### src/rtl/display_arb.sv
// display_arb -- scan sequencer and two-requester arbiter for the 4-digit
// 14-segment display path.
//
// Generates the digit-scan tick, the digit index and the frame boundary, and
// shares the single display between two 16-bit BCD sources. Ownership and the
// displayed value change only on frame boundaries, so one frame never shows a
// mix of two sources.
//
// Parameters:
//   PRESCALE     clk cycles per digit step (>= 2); period of scan_tick
//   HOLD_FRAMES  minimum completed frames a grant is kept while the other
//                side requests (>= 1)
//
// Ports:
//   clk         system clock, all state on posedge
//   rst_n       asynchronous active-low reset
//   req0/req1   requester wants the display (level)
//   bcds0/bcds1 requester value, 4 BCD nibbles, [3:0] = rightmost digit
//   blink       (DISPLAY_ARB_BLINK_EN only) blank every other 16 frames
//   gnt0/gnt1   requester owns the display (never both high)
//   bcds_out    frame-latched value fed to the segment decoder
//   dig_sel     active digit index, 0 = rightmost
//   scan_tick   one-cycle pulse per digit step
//   frame_done  one-cycle pulse when dig_sel wraps 3 -> 0
//
// Optional feature macro: DISPLAY_ARB_BLINK_EN
//   Adds the blink input and a 5-bit frame counter. While blink=1 and counter
//   bit 4 is set, bcds_out reads all-dark; the latched value is kept intact.

module display_arb #(
    parameter int unsigned PRESCALE    = 16,
    parameter int unsigned HOLD_FRAMES = 8
) (
    input  logic        clk,
    input  logic        rst_n,
    input  logic        req0,
    input  logic [15:0] bcds0,
    input  logic        req1,
    input  logic [15:0] bcds1,
`ifdef DISPLAY_ARB_BLINK_EN
    input  logic        blink,
`endif
    output logic        gnt0,
    output logic        gnt1,
    output logic [15:0] bcds_out,
    output logic [1:0]  dig_sel,
    output logic        scan_tick,
    output logic        frame_done
);

    localparam int unsigned      CW       = (PRESCALE > 1) ? $clog2(PRESCALE) : 1;
    localparam int unsigned      HW       = $clog2(HOLD_FRAMES + 1);
    localparam logic [CW-1:0]    CNT_MAX  = CW'(PRESCALE - 1);
    localparam logic [HW-1:0]    HOLD_SAT = HW'(HOLD_FRAMES);
    localparam logic [15:0]      DARK     = 16'hFFFF;

    typedef enum logic [1:0] {
        IDLE,
        OWN0,
        OWN1
    } state_t;

    // ------------------------------------------------------------------
    // Prescaler and digit scan
    // ------------------------------------------------------------------
    logic [CW-1:0] cnt_q, cnt_d;
    logic [1:0]    dig_sel_q;
    logic          scan_tick_q;
    logic          frame_done_q;
    logic          boundary;
    logic          frame_bnd;

    assign boundary  = (cnt_q == CNT_MAX);
    assign frame_bnd = boundary && (dig_sel_q == 2'd3);

    always_comb begin
        cnt_d = cnt_q + 1'b1;
        if (boundary) begin
            cnt_d = '0;
        end
    end

    always_ff @(posedge clk or negedge rst_n) begin
        if (!rst_n) begin
            cnt_q        <= '0;
            dig_sel_q    <= '0;
            scan_tick_q  <= 1'b0;
            frame_done_q <= 1'b0;
        end else begin
            cnt_q        <= cnt_d;
            scan_tick_q  <= boundary;
            frame_done_q <= frame_bnd;
            if (boundary) begin
                dig_sel_q <= dig_sel_q + 2'd1;
            end
        end
    end

    // ------------------------------------------------------------------
    // Arbiter
    // ------------------------------------------------------------------
    state_t        state_q, state_d;
    logic          gnt0_q, gnt1_q;
    logic [15:0]   bcds_q;
    logic [HW-1:0] hold_q;
    logic          last_q;       // side granted most recently; the other wins a tie from IDLE
    logic          hold_expired;

    assign hold_expired = (32'(hold_q) + 32'd1 >= HOLD_FRAMES);

    always_comb begin
        state_d = state_q;
        unique case (state_q)
            IDLE: begin
                if (req0 && req1) begin
                    state_d = last_q ? OWN0 : OWN1;
                end else if (req0) begin
                    state_d = OWN0;
                end else if (req1) begin
                    state_d = OWN1;
                end
            end
            OWN0: begin
                if (!req0) begin
                    state_d = req1 ? OWN1 : IDLE;
                end else if (req1 && hold_expired) begin
                    state_d = OWN1;
                end
            end
            OWN1: begin
                if (!req1) begin
                    state_d = req0 ? OWN0 : IDLE;
                end else if (req0 && hold_expired) begin
                    state_d = OWN0;
                end
            end
            default: state_d = IDLE;
        endcase
    end

    // All arbiter outputs are registered and only move on the frame
    // boundary edge, the same edge that raises frame_done.
    always_ff @(posedge clk or negedge rst_n) begin
        if (!rst_n) begin
            state_q <= IDLE;
            gnt0_q  <= 1'b0;
            gnt1_q  <= 1'b0;
            bcds_q  <= DARK;
            hold_q  <= '0;
            last_q  <= 1'b1;
        end else if (frame_bnd) begin
            state_q <= state_d;
            unique case (state_d)
                OWN0: begin
                    gnt0_q <= 1'b1;
                    gnt1_q <= 1'b0;
                    bcds_q <= bcds0;
                    last_q <= 1'b0;
                    if (state_q != OWN0) begin
                        hold_q <= '0;
                    end else if (hold_q != HOLD_SAT) begin
                        hold_q <= hold_q + 1'b1;
                    end
                end
                OWN1: begin
                    gnt0_q <= 1'b0;
                    gnt1_q <= 1'b1;
                    bcds_q <= bcds1;
                    last_q <= 1'b1;
                    if (state_q != OWN1) begin
                        hold_q <= '0;
                    end else if (hold_q != HOLD_SAT) begin
                        hold_q <= hold_q + 1'b1;
                    end
                end
                default: begin
                    gnt0_q <= 1'b0;
                    gnt1_q <= 1'b0;
                    bcds_q <= DARK;
                end
            endcase
        end
    end

    // ------------------------------------------------------------------
    // Outputs
    // ------------------------------------------------------------------
    assign gnt0       = gnt0_q;
    assign gnt1       = gnt1_q;
    assign dig_sel    = dig_sel_q;
    assign scan_tick  = scan_tick_q;
    assign frame_done = frame_done_q;

`ifdef DISPLAY_ARB_BLINK_EN
    logic [4:0] frame_cnt_q;

    always_ff @(posedge clk or negedge rst_n) begin
        if (!rst_n) begin
            frame_cnt_q <= '0;
        end else if (frame_bnd) begin
            frame_cnt_q <= frame_cnt_q + 5'd1;
        end
    end

    // Blanking is applied after the latch so the owner's value survives the
    // dark half of the blink period untouched.
    assign bcds_out = (blink && frame_cnt_q[4]) ? DARK : bcds_q;
`else
    assign bcds_out = bcds_q;
`endif

endmodule
### config.mk
export PLATFORM = ihp-sg13g2
export DESIGN_NAME = display_arb
export DESIGN_NICKNAME = d
export VERILOG_FILES = /design/src/rtl/display_arb.sv
export SDC_FILE = /design/constraint.sdc
export NUM_CORES = 1
export LEC_CHECK = 0
export BUFFER_PORTS_ARGS = -buffer_cell sg13g2_buf_4
export CORE_UTILIZATION = 50
export DETAILED_ROUTE_END_ITERATION = 6
export PLACE_DENSITY_LB_ADDON = 0.3
export SKIP_LAST_GASP = 1
export SYNTH_ARGS = -nofsm -noshare
export SYNTH_HDL_FRONTEND = slang
export SYNTH_SLANG_ARGS = --single-unit
### constraint.sdc
create_clock -name clk -period 1.46 [get_ports clk]
set_input_delay 0.292 -clock clk [delete_from_list [all_inputs] [get_ports clk]]
set_output_delay 0.292 -clock clk [all_outputs]
set_load 0.005 [all_outputs]
Word-level counts from Yosys, hierarchy flattened
Cells that the tools add are included.

Add/subtract/negate cells: 4. $lt $le $gt $ge: 1. Equal/unequal tests: 9. Muxes and demuxes: 20. Reductions and logical operators: 7.

Operators with widths (count): case mux 16 bit (2 select lines) (1); two-way mux 2 bit (9); two-way mux 4 bit (4); adder 4 x 1 -> 4 bit, second input constant (2); case mux 4 bit (2 select lines) (1); == test 2 bit, second input constant (3); case mux 2 bit (3 select lines) (1); adder 4 x 1 -> 5 bit, second input constant (1); >= comparator 5 x 4 -> 1 bit, second input constant (1); == test 2 x 1 -> 1 bit, second input constant (2); == test 4 bit, second input constant (1); logical AND 1 bit (4); inequality test 4 bit, second input constant (1); two-way mux 1 bit (3); adder 2 x 1 -> 2 bit, second input constant (1); zero test 2 bit (1); inequality test 2 x 1 -> 1 bit, second input constant (1); inequality test 2 bit, second input constant (1); case mux 1 bit (2 select lines) (1); AND reduction 2 bit (1); nonzero test 2 bit (1).

Register bits: 33. Bits of input ports: 36. Word-level logic and storage cells: 51.

Longest topological paths before layout
Gate-level depths: netlist (run 1).

Depth in word-level cells: 9. Depth in mapped cells: 8. Mapped depth without buffers: 6.

Worst setup path before layout (run 1)
Ideal clock, no wire load.

Path type: reg-to-reg. From: reg hold_q[1]. To: reg bcds_q[10], in the netlist bcds_out[10]. Arrival time: 1.060 ns. Required time: 1.341 ns. Path slack: 0.281 ns. Stages on the path, launching flop included: 7. Path buffers: 1. Cells stage by stage: dfrbpq_1 > and3_2 > nor4_2 > nor4_2 > buf_8 > a221oi_1 > a21o_1.

Cells in the longest elaborated chain, start to end: 8. Elaborated cells between the ends (all ways): 12.

RTL lines: start, declared (line 105) `logic [HW-1:0] hold_q;`; start signal, assigned (line 162) `hold_q <= hold_q + 1'b1;`; start signal, assigned (line 173) `hold_q <= hold_q + 1'b1;`; adder 4 x 1 -> 5 bit (*) (line 109) `assign hold_expired = (32'(hold_q) + 32'd1 >= HOLD_FRAMES);`; >= comparator 5 x 4 -> 1 bit (*) (line 109); logical AND 1 bit, on equally long branches (line 133, 126); two-way mux 2 bit, on equally long branches (line 133, 126); two-way mux 2 bit, on equally long branches (line 131, 124); case mux 2 bit (3 select lines) (*) (line 113) `unique case (state_q)`; == test 2 bit / == test 2 x 1 -> 1 bit (equally long branches) (line 153) `unique case (state_d)`; case mux 16 bit (2 select lines) (*) (line 153); end signal, assigned (line 157) `bcds_q <= bcds0;`; end signal, assigned (line 168) `bcds_q <= bcds1;`; end, declared (line 104) `logic [15:0] bcds_q;`.

Every way passes the cells marked *; elsewhere a longest branch is shown, timed or not. A chain may end at the register's enable or synchronous reset.

Worst setup path in the final report (run 1)
From: reg hold_q[1]. To: reg bcds_q[9], in the netlist bcds_out[9].

Same word-level chain as after synthesis.

==> results of run 1 <==
registers in the layout, indices dropped and copies added, names as in the netlist:
signal      flops
scan_tick       1
bcds_out       16
frame_done      1
state_q         1
dig_sel         2
cnt_q           4
last_q          1
hold_q          4
gnt0            1
stage by stage:
stage	std cells	hold WS (ns)	cell area (µm²)	power [W]	setup TNS [ns]
after detailed placement	216	0.275	3650	0.00122	0
final	228	0.283	3800	0.00164	0
after floorplan	150	0.259	2790	0.00115	0
after global routing	228	0.268	3800	0.00170	-0.00944
after CTS	226	0.283	3780	0.00164	0
after global placement	216	0.272	3650	0.00122	0
final timing paths:
check | endpoint | slack [ns] | cells after the start
setup reg to reg | bcds_out[9]$_DFFE_PN1P_ | 0.12 | 6
hold reg to reg | cnt_q[3]$_DFF_PN0_ | 0.28 | 1
min in group asynchronous | dig_sel[1]$_DFFE_PN0P_ | 0.29 | 1
hold / removal | cnt_q[3]$_DFF_PN0_ | 0.28 | 1
setup / recovery | bcds_out[9]$_DFFE_PN1P_ | 0.12 | 6
max in group asynchronous | hold_q[0]$_DFFE_PN0P_ | 0.87 | 2
per-layer routing:
metal / track usage [%] / part of all wire, % / wire length [µm]
Metal5: 0 / 0 / 0
Metal2: 21.7 / 59 / 3710
Metal4: 0.0799 / 3.1 / 192
Metal3: 10.1 / 37 / 2340
report_power, final:
| group | internal, W | total (W) | switching [W] |
|---|---|---|---|
| combinational | 0.0000528 | 0.0000891 | 0.0000363 |
| clock | 0.000227 | 0.000422 | 0.000195 |
| sequential | 0.00112 | 0.00112 | 0 |
synth_stat cells:
| master | n | area share [%] |
|---|---|---|
| buf_4 | 3 | 1.6 |
| and4_1 | 1 | 0.52 |
| a22oi_1 | 1 | 0.39 |
| nor2b_1 | 1 | 0.32 |
| and2_1 | 1 | 0.32 |
| a21oi_2 | 1 | 0.52 |
| and3_2 | 1 | 0.45 |
| buf_8 | 1 | 0.84 |
| nand2b_1 | 4 | 1.3 |
| dfrbpq_1 | 31 | 54 |
| nor3_1 | 2 | 0.65 |
| nor4_1 | 4 | 1.6 |
| inv_1 | 21 | 4.1 |
| mux2_2 | 1 | 0.71 |
| or4_1 | 1 | 0.52 |
| nand2b_2 | 1 | 0.52 |
| inv_4 | 1 | 0.39 |
| nand2_1 | 8 | 2.1 |
| xnor2_1 | 3 | 1.6 |
| nand3_1 | 3 | 0.97 |
| a21oi_1 | 4 | 1.3 |
| or2_1 | 1 | 0.32 |
| xor2_1 | 2 | 1.0 |
| o21ai_1 | 8 | 2.6 |
| nor4_2 | 2 | 1.6 |
| a21o_1 | 18 | 8.2 |
| buf_1 | 1 | 0.26 |
| buf_2 | 2 | 0.65 |
| nor2_1 | 4 | 1.0 |
| a221oi_1 | 18 | 9.4 |
kinds of logic after synthesis:
group           Yosys count  synth area share [%]
buf+inv                  29                  7.80
flops                    31                  54.4
compound gates           50                  22.4
mux                       1                 0.715
xor+xnor                  5                  2.60
simple gates             34                  12.2
critical path, delay by kind of cell, from the launching register on:
family	cells	cell delay (ns)
AO/OA/AOI/OAI	4	0.57
flip-flops	1	0.25
AND/OR/NAND/NOR	1	0.25
buffers and inverters	1	0.15
layout make-up:
class	count	area [µm²]	share of cell area [%]
Sequential cell	31	1520	40.0
Multi-Input combinational cell	90	1060	27.8
Timing Repair Buffer	75	965	25.4
Clock buffer	9	131	3.44
Inverter	22	125	3.29
Clock inverter	1	5.44	0.143
repair_timing:
action / 4_1_cts / 5_1_grt
gates resized for setup: 0 / 3
setup buffers: 0 / 2
setup endpoints to repair: 0 / 5
==> results by group, run 1 <==
Finish
  – Most common cell after layout, fill and taps aside: buf_4
  – N_diodes: 0
  – Final core occ: 71.1%
  – Layout area overhead: 36.1%
  – Share of cells above drive strength 1: 33.8%
  – Most frequent cells in the layout: buf_4, dfrbpq_1, inv_1
  – Filler instances: 243
  – Final #Nets: 265

Global routing
  – GRT Util Overall: 7.58%
  – Vias in the first global route: 1,412
  – Initial antenna violation count: 0
  – Global-route wire length before repair: 9750 µm
  – Grt ovf: 0
  – Largest net degree at the start of global routing: 9

STA
  – Fmax: 745 MHz
  – Final Hold Vio Count: 0
  – RSZ-0062 raised after global routing: yes
  – Fin crit share: 92.0%
  – Max-Slew Margin vs Limit: 84.9%
  – Max-slew violations: 0
  – Max-fanout violation count: 0
  – Clk_skew: 0.00454 ns
  – Tightest Pin Transition: 0.379 ns
  – Setup WS post-layout: 0.117 ns
  – Setup Viol. Count Final: 0
  – Final Critical Period: 1.34 ns

Routing
  – DRC viols: 0
  – Final wirelength: 6240 µm
  – Vias: 1,379
  – Vias per inst: 6.05
  – DRT iter0 DRCs: 93
  – Wire length per cell: 27.4 µm
  – Drt pass-1 iters: 4
  – Routed Antenna Nets: 0

Setup path
  – CP peak stage delay: 0.25 ns
  – Crit end category: register
  – Reg-to-Reg Start: hold_q[1]$_DFFE_PN0P_
  – Cells along the critical path: nand3_1, a22oi_1, a221oi_1, buf_2, a221oi_1, a21o_1
  – Req. time, crit path: 1.56 ns
  – Setup crit start kind: register
  – Most used cell, CP: a221oi_1
  – Crit path max fanout: 7
  – Crit Path Category: register to register
  – CP max-delay cell: dfrbpq_1
  – Critical Path Source: hold_q[1]$_DFFE_PN0P_
  – CP Data Arrival Time: 1.44 ns

Logic synthesis
  – Ys Warns: 1
  – Syn_nets: 186
  – Post-synthesis cell area: 2790 µm²
  – Synth unique cells: 30
  – Seq cells post-synth: 31
  – Mapped Cells: 150
  – Sequential area share after synthesis: 54.4%
  – Avg Cell Area, Syn: 18.6 µm²

Hold path
  – Hold Crit Start: cnt_q[3]$_DFF_PN0_
  – Hold Crit Class: register to register

CTS
  – Clock-pin slew on the worst setup and hold paths: 0.04 ns
  – CTS Buf Count: 9
  – CTS tree: built
  – Clock H-tree levels: 3
  – Max Buffers Root-to-Sink: 2
  – Post-cts hold buffer count: 0
  – Clock Sinks: 31
  – Root buf cell: buf_4
  – Clock latency on the worst-skew pair: 0.22 ns

Placed design
  – Gp weighted congestion: 0.522
  – Pre-CTS WS: 0.101 ns
  – Number of port buffers: 57
  – DP HPWL: 4900 µm

Power and ir drop
  – Power per cell area: 430 nW/µm²
  – Max IR drop VDD: 5.08 mV
  – Leakage power of the design: 125 nW

Die
  – Chip Width: 110 µm
  – Initial Util: 52.3%
  – Core ar.: 5340 µm²
  – Die H: 110 µm
  – Die area: 12,000 µm²
  – Taps Inserted: 0
  – I/O pins: 58
  – Row Count: 19

Status
  – Run status: finished, final reports clean

Job
  – Max-Cap Viols: 0
Note: power is estimated with default switching activity, not from simulation.
==> inputs of run 2 (changes only) <==
Settings changed: BUFFER_PORTS_ARGS -buffer_cell sg13g2_buf_4 to -buffer_cell sg13g2_buf_2.
==> results by group, run 2 (synthesis gave the netlist of run 1 again) <==
Status
  – Run status: finished, final reports clean

STA
  – Max-fanout violation count: 0
  – Fmax: 726 MHz
  – Max-Slew Margin vs Limit: 85.0%
  – Setup WS post-layout: 0.0819 ns
  – Post-Route Setup TNS: 0 ns
  – Setup Viol. Count Final: 0
  – Final Critical Period: 1.38 ns
  – Fin crit share: 94.4%
  – RSZ-0062 raised after global routing: no
  – Final Hold Vio Count: 0
  – Max-slew violations: 0
  – Clk_skew: 0.00338 ns
  – Tightest Pin Transition: 0.377 ns

CTS
  – Cts repair resizes: 0
  – Clock Sinks: 31
  – Clock H-tree levels: 3
  – CTS Buf Count: 9
  – Root buf cell: buf_4
  – Max Buffers Root-to-Sink: 2
  – Clock-pin slew on the worst setup and hold paths: 0.04 ns
  – Clock latency on the worst-skew pair: 0.22 ns
  – Post-cts hold buffer count: 0
  – Post-CTS Repair Setup Buffers: 0
  – CTS tree: built

Die
  – Core ar.: 5340 µm²
  – Die H: 110 µm
  – Chip Width: 110 µm
  – Die area: 12,000 µm²
  – Row Count: 19
  – I/O pins: 58
  – Taps Inserted: 0
  – Initial Util: 52.3%

Placed design
  – Gp weighted congestion: 0.546
  – Number of port buffers: 57
  – Pre-CTS WS: 0.131 ns
  – DP HPWL: 4960 µm
  – Cell count after placement: 216

Routing
  – Final wirelength: 6170 µm
  – Drt pass-1 iters: 4
  – DRC viols: 0
  – Wire length per cell: 27.3 µm
  – Vias: 1,454
  – Vias per inst: 6.43
  – DRT iter0 DRCs: 107
  – Routed Antenna Nets: 0

Power and ir drop
  – Leakage power of the design: 135 nW
  – Power per cell area: 466 nW/µm²
  – Max IR drop VDD: 3.51 mV

Finish
  – Flip-flop count of the largest register after layout: 16
  – Most frequent cells in the layout: buf_2, dfrbpq_1, inv_1
  – N_diodes: 0
  – Final std cells w/o fill: 226
  – Final #Nets: 263
  – Most common cell after layout, fill and taps aside: buf_2
  – Share of cells above drive strength 1: 32.3%
  – Layout area overhead: 24.2%
  – Final core occ: 64.9%

Setup path
  – Most used cell, CP: a221oi_1
  – Req. time, crit path: 1.56 ns
  – Delay-heaviest family, CP: compound AO/OA/AOI/OAI gates
  – Crit end category: register
  – Cells along the critical path: nand3_1, a22oi_1, a221oi_1, buf_1, a221oi_1, a21o_1
  – Crit path max fanout: 8
  – Setup crit start kind: register
  – CP peak stage delay: 0.26 ns
  – CP bufs+invs: 1
  – Crit Path Category: register to register
  – R2R Setup Slk: 0.08 ns
  – CP max-delay cell: nand3_1
  – CP Data Arrival Time: 1.48 ns

Global routing
  – Grt ovf: 0
  – Initial antenna violation count: 0
  – GRT Util Overall: 7.49%
  – Vias in the first global route: 1,530
  – Global-route wire length before repair: 9840 µm
  – Largest net degree at the start of global routing: 9

Job
  – Max-Cap Viols: 0

Hold path
  – Hold Crit Class: primary input to asynchronous set/reset pin
[run 2: cell count changes in the layout (fill, tap and decap cells not counted)]
cell	previous run	this run
buf_4	66	9
buf_1	14	16
buf_2	4	57
[run 2: worst reg2reg max path, stage by stage, from the launching register on]
cell	delay [ns]
dfrbpq_1	0.25
nand3_1	0.26
a22oi_1	0.14
a221oi_1	0.15
buf_1	0.18
a221oi_1	0.17
a21o_1	0.11
[run 2: path summary, 6_finish.rpt]
| path | from | endpoint | cells past startpoint |
|---|---|---|---|
| max in group asynchronous | rst_n | bcds_out[10]$_DFFE_PN1P_ | 2 |
| min in group clk | cnt_q[3]$_DFF_PN0_ | cnt_q[3]$_DFF_PN0_ | 1 |
| setup / recovery | hold_q[0]$_DFFE_PN0P_ | bcds_out[14]$_DFFE_PN1P_ | 6 |
| hold reg to reg | cnt_q[3]$_DFF_PN0_ | cnt_q[3]$_DFF_PN0_ | 1 |
| setup reg to reg | hold_q[0]$_DFFE_PN0P_ | bcds_out[14]$_DFFE_PN1P_ | 6 |
| hold / removal | rst_n | bcds_out[11]$_DFFE_PN1P_ | 1 |
[run 2: cell type report]
| cell class | instances | area [µm²] |
|---|---|---|
| flip-flops and latches | 31 | 1520 |
| fillers | 278 | 1870 |
| repair buffers | 73 | 633 |
| inverters | 22 | 125 |
| clock inverters | 1 | 5.44 |
| clock buffers | 9 | 131 |
| multi-input cells | 90 | 1060 |
[run 2: metrics by stage]
| step | area [µm²] | hold WS (ns) | total power (W) |
|---|---|---|---|
| after floorplan | 2790 | 0.259 | 0.00115 |
| after global placement | 3330 | 0.278 | 0.00120 |
| after detailed placement | 3330 | 0.274 | 0.00120 |
| after CTS | 3470 | 0.278 | 0.00162 |
| after global routing | 3470 | 0.268 | 0.00167 |
| final | 3470 | 0.285 | 0.00162 |
[run 2: where the power goes]
part,switching [W],internal (W)
combinational,0.0000356,0.0000312
clock,0.000199,0.000227
sequential,0,0.00112
total,0.000234,0.00138
[run 2: metal layers]
| layer | wire [µm] | GRT usage, % |
|---|---|---|
| Metal4 | 204 | 0.0799 |
| Metal2 | 3520 | 21.1 |
| Metal3 | 2450 | 10.3 |
| Metal5 | 0 | 0 |
